<file path="src/rtl/fifo_rr_arbiter_pkg.sv">
// Shared types and defaults for the round-robin FIFO arbiter.
//   ARB_STATE_t   : arbiter state (IDLE / GRANT)
//   FIFO_ENTRY_t  : one requester-FIFO entry as carried on the shared channel
//   ARB_NUM_REQ   : default number of requester FIFOs
//   ARB_BURST_MAX : default maximum pops per grant
package fifo_rr_arbiter_pkg;

    localparam int ARB_NUM_REQ   = 4;
    localparam int ARB_BURST_MAX = 4;

    typedef enum logic {
        IDLE  = 1'b0,
        GRANT = 1'b1
    } ARB_STATE_t;

    typedef struct packed {
        logic [3:0]  tag;
        logic [15:0] data;
    } FIFO_ENTRY_t;

endpackage

</file>
<file path="src/rtl/fifo_rr_arbiter_if.sv">
// Bundle of the requester-FIFO pop interface and the registered output stage.
//   fifo_empty / fifo_data : per-FIFO empty flag and head entry (into arbiter)
//   fifo_rd_en             : per-FIFO pop strobe (from arbiter)
//   out_valid/out_data/out_src, out_ready : valid/ready output stage
//   busy                   : arbiter currently holds a grant
// master = arbiter side, slave = FIFO bank + downstream consumer side.
interface fifo_rr_arbiter_if
    import fifo_rr_arbiter_pkg::*;
#(
    parameter int NUM_REQ = ARB_NUM_REQ,
    parameter int SRC_W   = $clog2(NUM_REQ)
);
    logic [NUM_REQ-1:0]        fifo_empty;
    FIFO_ENTRY_t [NUM_REQ-1:0] fifo_data;
    logic [NUM_REQ-1:0]        fifo_rd_en;
    logic                      out_valid;
    FIFO_ENTRY_t               out_data;
    logic [SRC_W-1:0]          out_src;
    logic                      out_ready;
    logic                      busy;

    modport master (
        input  fifo_empty, fifo_data, out_ready,
        output fifo_rd_en, out_valid, out_data, out_src, busy
    );

    modport slave (
        output fifo_empty, fifo_data, out_ready,
        input  fifo_rd_en, out_valid, out_data, out_src, busy
    );
endinterface

</file>
<file path="src/rtl/fifo_rr_arbiter_rr_grant_pick.sv">
// Combinational round-robin picker.
//   req_i        : request vector, one bit per requester
//   last_owner_i : index that held the previous grant
//   any_req_o    : at least one request is pending
//   pick_o       : first requesting index scanning cyclically from last_owner_i+1
module rr_grant_pick
    import fifo_rr_arbiter_pkg::*;
#(
    parameter int N     = ARB_NUM_REQ,
    parameter int SRC_W = $clog2(N)
) (
    input  logic [N-1:0]     req_i,
    input  logic [SRC_W-1:0] last_owner_i,
    output logic             any_req_o,
    output logic [SRC_W-1:0] pick_o
);

    // Scan from the farthest candidate down to the nearest so the nearest
    // requester after last_owner_i overwrites the others. The wrap is a
    // subtraction rather than a power-of-2 mask so any N works.
    always_comb begin
        int idx;
        // NOTE: every combinational output gets a default before any branch so
        // no path leaves it unassigned (which would infer a latch).
        any_req_o = |req_i;
        pick_o    = '0;
        idx       = 0;
        for (int i = N; i >= 1; i--) begin
            idx = int'(last_owner_i) + i;
            if (idx >= N) idx = idx - N;
            if (req_i[idx]) pick_o = SRC_W'(idx);
        end
    end

endmodule

</file>
<file path="src/rtl/fifo_rr_arbiter.sv">
// Round-robin arbiter sharing one downstream channel between NUM_REQ FIFOs.
// Grants one FIFO at a time for up to BURST_MAX pops, pops by strobing its
// rd_en (head entry taken the same cycle) and registers the entry, tagged with
// its source index, into a valid/ready output stage.
//   clk : rising-edge clock
//   rst : asynchronous active-high reset
//   bus : fifo_rr_arbiter_if.master (FIFO pop side + output stage + busy)
module fifo_rr_arbiter
    import fifo_rr_arbiter_pkg::*;
#(
    parameter int NUM_REQ   = ARB_NUM_REQ,
    parameter int BURST_MAX = ARB_BURST_MAX,
    parameter int SRC_W     = $clog2(NUM_REQ)
) (
    input  logic              clk,
    input  logic              rst,
    fifo_rr_arbiter_if.master bus
);

    localparam int CNT_W = $clog2(BURST_MAX + 1);

    ARB_STATE_t       state_q, state_d;
    logic [SRC_W-1:0] owner_q, owner_d;
    logic [SRC_W-1:0] last_owner_q, last_owner_d;
    logic [CNT_W-1:0] burst_cnt_q, burst_cnt_d;
    logic             out_valid_q, out_valid_d;
    FIFO_ENTRY_t      out_data_q, out_data_d;
    logic [SRC_W-1:0] out_src_q, out_src_d;

    logic             any_req;
    logic [SRC_W-1:0] pick;
    logic             stage_free;
    logic             pop;

    rr_grant_pick #(
        .N     (NUM_REQ),
        .SRC_W (SRC_W)
    ) u_pick (
        .req_i        (~bus.fifo_empty),
        .last_owner_i (last_owner_q),
        .any_req_o    (any_req),
        .pick_o       (pick)
    );

    // The output register can take a new entry when empty or being drained.
    assign stage_free = ~out_valid_q | bus.out_ready;

    always_comb begin
        state_d      = state_q;
        owner_d      = owner_q;
        last_owner_d = last_owner_q;
        burst_cnt_d  = burst_cnt_q;
        pop          = 1'b0;

        unique case (state_q)
            IDLE: begin
                if (any_req) begin
                    owner_d     = pick;
                    burst_cnt_d = '0;
                    state_d     = GRANT;
                end
            end
            GRANT: begin
                // A stalled stage freezes the grant, even if the owner drains.
                if (stage_free) begin
                    if (bus.fifo_empty[owner_q]) begin
                        last_owner_d = owner_q;
                        state_d      = IDLE;
                    end else begin
                        pop         = 1'b1;
                        burst_cnt_d = burst_cnt_q + CNT_W'(1);
                        if (burst_cnt_q == CNT_W'(BURST_MAX - 1)) begin
                            last_owner_d = owner_q;
                            burst_cnt_d  = '0;
                            state_d      = IDLE;
                        end
                    end
                end
            end
            default: state_d = IDLE;
        endcase
    end

    always_comb begin
        out_valid_d = out_valid_q;
        out_data_d  = out_data_q;
        out_src_d   = out_src_q;
        if (pop) begin
            out_valid_d = 1'b1;
            out_data_d  = bus.fifo_data[owner_q];
            out_src_d   = owner_q;
        end else if (out_valid_q && bus.out_ready) begin
            out_valid_d = 1'b0;
        end
    end

    // NOTE: state registers use non-blocking assignments so every flop samples
    // the pre-edge value of every other flop, independent of process order.
    always_ff @(posedge clk or posedge rst) begin
        if (rst) begin
            state_q      <= IDLE;
            owner_q      <= '0;
            last_owner_q <= SRC_W'(NUM_REQ - 1);
            burst_cnt_q  <= '0;
            out_valid_q  <= 1'b0;
            // NOTE: the data register is reset too, so out_data is a defined
            // zero after reset rather than stale contents.
            out_data_q   <= '{default: '0};
            out_src_q    <= '0;
        end else begin
            state_q      <= state_d;
            owner_q      <= owner_d;
            last_owner_q <= last_owner_d;
            burst_cnt_q  <= burst_cnt_d;
            out_valid_q  <= out_valid_d;
            out_data_q   <= out_data_d;
            out_src_q    <= out_src_d;
        end
    end

    // Pop strobe is one-hot on the owner; gating with rst keeps a FIFO from
    // losing its head while the arbiter is being reset.
    assign bus.fifo_rd_en = (pop && !rst) ? (NUM_REQ'(1) << owner_q) : '0;
    assign bus.out_valid  = out_valid_q;
    assign bus.out_data   = out_data_q;
    assign bus.out_src    = out_src_q;
    assign bus.busy       = (state_q == GRANT);

endmodule

</file>
<file path="src/flat_wrapper.sv">
// flat-port wrapper written by rule: the top's interface ports become plain ports
module fifo_rr_arbiter_flat import fifo_rr_arbiter_pkg::*;
#(
    parameter int NUM_REQ   = ARB_NUM_REQ,
    parameter int BURST_MAX = ARB_BURST_MAX,
    parameter int SRC_W     = $clog2(NUM_REQ)
)
  (clk, rst, bus_fifo_empty, bus_fifo_data, bus_out_ready, bus_fifo_rd_en, bus_out_valid, bus_out_data, bus_out_src, bus_busy);
  fifo_rr_arbiter_if #(.NUM_REQ(NUM_REQ), .SRC_W(SRC_W)) bus_i ();
  input  logic clk;
  input  logic rst;
  input wire logic [$bits(bus_i.fifo_empty)-1:0] bus_fifo_empty;
  input wire logic [$bits(bus_i.fifo_data)-1:0] bus_fifo_data;
  input wire logic [$bits(bus_i.out_ready)-1:0] bus_out_ready;
  output wire logic [$bits(bus_i.fifo_rd_en)-1:0] bus_fifo_rd_en;
  output wire logic [$bits(bus_i.out_valid)-1:0] bus_out_valid;
  output wire logic [$bits(bus_i.out_data)-1:0] bus_out_data;
  output wire logic [$bits(bus_i.out_src)-1:0] bus_out_src;
  output wire logic [$bits(bus_i.busy)-1:0] bus_busy;
  assign bus_i.fifo_empty = bus_fifo_empty;
  assign bus_i.fifo_data = bus_fifo_data;
  assign bus_i.out_ready = bus_out_ready;
  assign bus_fifo_rd_en = bus_i.fifo_rd_en;
  assign bus_out_valid = bus_i.out_valid;
  assign bus_out_data = bus_i.out_data;
  assign bus_out_src = bus_i.out_src;
  assign bus_busy = bus_i.busy;
  fifo_rr_arbiter #(.NUM_REQ(NUM_REQ), .BURST_MAX(BURST_MAX), .SRC_W(SRC_W)) u_core (.clk(clk), .rst(rst), .bus(bus_i));
endmodule
</file>
<file path="config.mk">
export PLATFORM = ihp-sg13g2
export DESIGN_NAME = fifo_rr_arbiter_flat
export DESIGN_NICKNAME = d
export VERILOG_FILES = /design/src/rtl/fifo_rr_arbiter_pkg.sv /design/src/rtl/fifo_rr_arbiter_if.sv /design/src/rtl/fifo_rr_arbiter_rr_grant_pick.sv /design/src/rtl/fifo_rr_arbiter.sv /design/src/flat_wrapper.sv
export SDC_FILE = /design/constraint.sdc
export NUM_CORES = 1
export LEC_CHECK = 0
export ABC_AREA = 1
export BUFFER_PORTS_ARGS = -buffer_cell sg13g2_buf_2
export CORE_MARGIN = 25
export CORE_UTILIZATION = 23
export CTS_CLUSTER_DIAMETER = 30
export DETAILED_ROUTE_END_ITERATION = 12
export PLACE_DENSITY = 0.41
export RECOVER_POWER = 50
export REMOVE_ABC_BUFFERS = 1
export SLEW_MARGIN = 0
export SYNTH_ARGS = -nofsm -noshare
export SYNTH_HDL_FRONTEND = slang
export SYNTH_HIERARCHICAL = 1
export SYNTH_SLANG_ARGS = --single-unit
</file>
<file path="constraint.sdc">
create_clock -name clk -period 1.1 [get_ports clk]
set_input_delay 0.11 -clock clk [delete_from_list [all_inputs] [get_ports clk]]
set_output_delay 0.11 -clock clk [all_outputs]
set_load 0.02 [all_outputs]
</file>
==> results of run 1 <==
-- cells in the mapped netlist (all sizes together) --
cell type,number
nor2,31
nand2,74
nor3,5
and2,5
xnor2,1
a22oi,26
nand3,16
dfrbpq,31
nand2b,3
nor2b,17
inv,38
o21ai,20
buf,13
xor2,1
a21oi,18
-- worst max path at each step --
stage | slack, ns | depth (start not counted) | startpoint | endpoint
after global placement | 0.01 | 6 | u_core/owner_q[0]$_DFFE_PP0P_ | u_core/bus.out_data[3]$_DFFE_PP0P_
after CTS | -0.11 | 8 | u_core/owner_q[1]$_DFFE_PP0P_ | bus_fifo_rd_en[3]
final | -0.09 | 8 | u_core/owner_q[1]$_DFFE_PP0P_ | bus_fifo_rd_en[1]
after floorplan | -0.20 | 8 | u_core/owner_q[0]$_DFFE_PP0P_ | u_core/burst_cnt_q[0]$_DFFE_PP0P_
after detailed placement | -0.02 | 6 | u_core/owner_q[0]$_DFFE_PP0P_ | u_core/bus.out_data[18]$_DFFE_PP0P_
after global routing | -0.18 | 8 | u_core/owner_q[1]$_DFFE_PP0P_ | bus_fifo_rd_en[2]
-- layout make-up --
cell class / count / area share
Inverter: 38 / 0.04271
Clock inverter: 1 / 0.001017
Clock buffer: 9 / 0.02441
Multi-Input combinational cell: 217 / 0.3569
Sequential cell: 31 / 0.2844
Timing Repair Buffer: 161 / 0.2905
-- logic make-up after synthesis --
| group | count (synthesis) |
|---|---|
| buffers and inverters | 51 |
| xor gates and xnor gates | 2 |
| AOI/OAI and AO/OA | 64 |
| and+or+nand+nor | 151 |
| DFF | 31 |
-- stage by stage --
stage	setup WS (ns)	TNS, ns	hold WS [ns]	std cells	instance area [sq um]
after floorplan	-0.2024	-4.262	0.1838	286	3611
after global placement	0.01265	0	0.2751	435	4993
after detailed placement	-0.01686	-0.03125	0.2808	435	4993
after CTS	-0.1063	-0.4068	0.04517	450	5209
after global routing	-0.1790	-1.058	0.03231	457	5352
final	-0.09132	-0.3438	0.05037	457	5352
-- report_power, final --
part	total [mW]	internal, mW	switching, mW
Clock	0.586	0.301	0.284
Combinational	3.57	1.55	2.03
Sequential	2.52	2.31	0.209
-- critical path, cell delays in order, from the launching register on --
cell and delay, ns:
dfrbpq_2 0.23, nor2_2 0.06, nand2_2 0.04, nand2_2 0.05, nor2_2 0.07, nand3_1 0.11
buf_2 0.14, nor2_2 0.07, buf_8 0.09
-- state kept, by name, indices dropped and copies added, names as in the netlist --
signal / count
u_core/bus.out_valid: 1
u_core/bus.out_data: 20
u_core/bus.busy: 1
u_core/burst_cnt_q: 3
u_core/last_owner_q: 2
u_core/owner_q: 2
u_core/bus.out_src: 2
-- per-layer routing --
layer,vias up,wire (microns),global-route usage
Metal5,-,0,0
Metal2,1027,6246,0.1178
Metal3,9,6010,0.08549
Metal4,0,36,0
Metal1,1306,-,-
-- repair_timing --
action                     4_1_cts  5_1_grt
gates resized for setup         11       20
hold endpoints to repair         0        0
setup endpoints to repair        7       29
setup buffers                    5        7
pin swaps                        2        4
==> impl_metrics.json, run 1 <==
{
  "status": "complete, but fails checks",
  "violations": "negative setup slack",
  "ff2ff_path_depth": 6,
  "rsz0062_at_grt": "true",
  "netlist-cell-type-count": 21,
  "reg2reg_from": "u_core/owner_q[1]$_DFFE_PP0P_",
  "drt-wirelength-per-cell_microns": 26.90,
  "power_density_nw_per_um2": 1248,
  "layout_common_cells": "buf_2, nand2_1, inv_1, buf_1, dfrbpq_1",
  "crit_path_max_fanout": 6,
  "layout_commonest_cell": "buf_2",
  "cp-end-kind": "output port",
  "port_buffers": 114,
  "maxSlewHeadroom": 0.9034,
  "ant_nets": 0,
  "synth_area_leaders": "dfrbpq_1, nand2_1, a22oi_1",
  "hp-start": "bus_out_ready",
  "synthSimpleGateAreaFrac": 0.3166,
  "grt_usage": 0.04999,
  "min_period_ns": 1.191,
  "syn_to_final_growth_pct": 38.95,
  "drive_gt1_frac": 0.3611,
  "dr.pass1.iters": 4,
  "initial_core_util": 0.2400,
  "clockBufferDepth": 2,
  "die_y_microns": 179.4,
  "critPathKind": "flop to output port",
  "ys_ff_latch": 31,
  "core_sq_um": 16050,
  "clock-sinks": 31,
  "taps": 0,
  "synth_area_sq_um": 3852,
  "die_area_sq_um": 32190,
  "hp-class": "primary input to flop",
  "total_power_mw": 6.682,
  "dieWidth_microns": 179.4,
  "seq_area_frac_synth": 0.3944,
  "nFillCells": 1122,
  "worst_slack_ns": -0.09132,
  "cts_buffers": 9,
  "maxSlewViolCount": 0,
  "final_nets": 545,
  "syn_area_per_cell_sq_um": 12.88,
  "ys.warnings.count": 5,
  "fmax_mhz": 839.4,
  "io_pins": 115,
  "antenna-diode-count": 0,
  "grt_max_degree": 9,
  "drv_fanout": 0,
  "cp.required_ns": 0.99,
  "dpl.hpwl_mm": 10.51,
  "worstHoldEndpoint": "u_core/bus.out_valid$_DFFE_PP0P_",
  "clock_latency_ns": 0.22,
  "hold_viol_final": 0,
  "vias_per_cell": 5.125,
  "multi_input_area_sq_um": 1911,
  "path_clk_slew_ns": 0.04,
  "synth_compound_area_frac": 0.1628,
  "hold_buffers": 0,
  "cts_htree_levels": 3,
  "seqCellArea_sq_um": 1522,
  "final_core_util": 0.3336,
  "yosys.area.top_type": "dfrbpq_1",
  "initialDrtViolationCount": 98,
  "setup_viol": 4,
  "root_buffer": "buf_4",
  "grt_first_pass_wirelength_mm": 17.32,
  "fin_crit_sh": 1.083,
  "rows": 33,
  "gp_congestion": 0.5819,
  "syn_inst": 299,
  "hold_depth": 2,
  "ir_drop_v": 0.02073,
  "tightest_slew_ns": 0.2421,
  "synth_top_cell_area_share": 0.3944,
  "synth_comb_area_leader": "simple AND/OR/NAND/NOR gates",
  "p_leak_nw": 690.1,
  "grt-ovfl-total": 0,
  "synthMuxAreaShare": 0,
  "maxCapViolCount": 0,
  "cts_tree": "built",
  "grt_pass1_vias": 2518,
  "drc": 0,
  "ff2ff_setup_slack_ns": 0.05,
  "arrival_ns": 1.08,
  "critPathLaunchType": "flop",
  "fin_skew_ns": 0.003924,
  "yosys.area_share.xor_xnor": 0.007538,
  "wirelength_mm": 12.29,
  "antenna_found_initial": 0,
  "vias": 2342,
  "reg2reg_to": "u_core/bus.out_data[18]$_DFFE_PP0P_"
}
Note: power is estimated with default switching activity, not from simulation.
==> run 2: changes to the inputs <==
==> constraint.sdc (replaced) <==
create_clock -name clk -period 1.1 [get_ports clk]
set_input_delay 0.11 -clock clk [delete_from_list [all_inputs] [get_ports clk]]
set_output_delay 0.11 -clock clk [all_outputs]
set_load 0.005 [all_outputs]
==> impl_metrics.json, run 2 (synthesized netlist as in run 1, its figures left out) <==
{
  "status": "complete, but fails checks",
  "violations": "negative setup slack",
  "maxSlewHeadroom": 0.9055,
  "layout_commonest_cell": "buf_2",
  "cts_htree_levels": 3,
  "vias": 2370,
  "crit_path_max_incr_delay_ns": 0.23,
  "clock_latency_ns": 0.22,
  "gp_congestion": 0.5796,
  "fmax_mhz": 907.0,
  "final-instance-count-excl-fill": 457,
  "grt_usage": 0.04949,
  "root_buffer": "buf_4",
  "taps": 0,
  "drc": 0,
  "ir_drop_v": 0.04507,
  "antenna_found_initial": 0,
  "place_area_sq_um": 5039,
  "rows": 33,
  "core_sq_um": 16050,
  "worstPathCellList": "inv_4 > nand3_1 > nand2_1 > nor2_2 > nand3_1 > buf_4 > nor2_2 > buf_2",
  "die_area_sq_um": 32190,
  "tightest_slew_ns": 0.2369,
  "grt_first_pass_wirelength_mm": 17.19,
  "ant_nets": 0,
  "grt-ovfl-total": 0,
  "final_nets": 545,
  "worst_slack_ns": -0.002576,
  "cts_buffers": 9,
  "drv_fanout": 0,
  "setup_viol": 3,
  "fin_setup_tns_ns": -0.006882,
  "power_density_nw_per_um2": 1217,
  "maxSlewViolCount": 0,
  "whs_ns": 0.04465,
  "hp-class": "primary input to flop",
  "p_leak_nw": 689.1,
  "critPathTopFamily": "simple AND/OR/NAND/NOR gates",
  "min_period_ns": 1.103,
  "cp-end-kind": "output port",
  "rsz0062_at_grt": "true",
  "clockBufferDepth": 2,
  "grt_max_degree": 9,
  "critPathKind": "flop to output port",
  "drt-wirelength-per-cell_microns": 27.00,
  "die_y_microns": 179.4,
  "vias_per_cell": 5.186,
  "dr.pass1.iters": 4,
  "io_pins": 115,
  "placed_cells": 437,
  "maxCapViolCount": 0,
  "cp.required_ns": 0.99,
  "critPathLaunchType": "flop",
  "grt_pass1_vias": 2526,
  "largest_reg_flops": 20,
  "dpl.hpwl_mm": 10.59,
  "antenna-diode-count": 0,
  "port_buffers": 114,
  "final_area_sq_um": 5351,
  "hold_viol_final": 0,
  "initialDrtViolationCount": 82,
  "initial_core_util": 0.2400,
  "dieWidth_microns": 179.4,
  "cts_tree": "built",
  "wirelength_mm": 12.34,
  "fin_crit_sh": 1.002,
  "crit_path_max_fanout": 5,
  "cp_slowest_cell": "dfrbpq_2",
  "syn_to_final_growth_pct": 38.91,
  "fin_skew_ns": 0.005166,
  "drive_gt1_frac": 0.3720,
  "clock-sinks": 31,
  "layout_common_cells": "buf_2, nand2_1, inv_1",
  "arrival_ns": 0.99,
  "critPathBufInv": 3,
  "path_clk_slew_ns": 0.04,
  "final_core_util": 0.3334
}
==> run 2: layer usage <==
metal   track usage  share of wire  wire length (microns)  vias to the layer above
Metal4            0         0.0042                     52                        0
Metal3      0.08757           0.50                   6218                       14
Metal5            0              0                      0                        -
Metal1            -              -                      -                     1315
Metal2       0.1129           0.49                   6070                     1041
==> run 2: final timing paths <==
check | cells after the start | from | slack [ns] | endpoint
worst max-delay path | 8 | u_core/owner_q[1]$_DFFE_PP0P_ | -0.003 | bus_fifo_rd_en[1]
worst min-delay path | 2 | bus_out_ready | 0.04 | u_core/bus.out_valid$_DFFE_PP0P_
worst max register to register | 11 | u_core/owner_q[1]$_DFFE_PP0P_ | 0.02 | u_core/bus.out_src[1]$_DFFE_PP0P_
worst min register to register | 2 | u_core/bus.out_data[10]$_DFFE_PP0P_ | 0.29 | u_core/bus.out_data[10]$_DFFE_PP0P_
max in group asynchronous | 4 | rst | 0.44 | u_core/bus.out_data[5]$_DFFE_PP0P_
min in group asynchronous | 3 | rst | 0.35 | u_core/bus.out_data[18]$_DFFE_PP0P_
==> run 2: worst register-to-register path, delay by kind of cell (launching register included) <==
kind            cells  stage delay (ns)
buf+inv             5             0.37
compound gates      1             0.05
simple gates        5             0.30
flops               1             0.23
==> run 2: final cells by class <==
type                            instances  area [sq um]
Timing Repair Buffer                  161          1551
Sequential cell                        31          1522
Inverter                               38         230.4
Fill cell                            1137         10700
Multi-Input combinational cell        217          1911
Clock buffer                            9         130.6
Clock inverter                          1         5.443
==> run 2: power breakdown <==
group | total, mW | internal [mW] | switching (mW)
clock | 0.580 | 0.301 | 0.278
combinational | 3.41 | 1.59 | 1.81
sequential | 2.52 | 2.31 | 0.210
==> run 2: what timing repair did <==
| action | in CTS | in global routing |
|---|---|---|
| pin swaps | 2 | 5 |
| cloned | 0 | 0 |
| setup endpoints to repair | 8 | 29 |
| gates resized for setup | 9 | 16 |
| setup buffers | 2 | 8 |
| hold buffers | 0 | 0 |
==> run 2: per-stage QoR <==
step	total power [mW]	worst slack, ns
floorplan	4.113	-0.2024
finish	6.509	-0.002576
global placement	5.713	-0.02253
CTS	6.388	-0.03762
global route	7.064	-0.08424
detailed placement	5.717	-0.03724
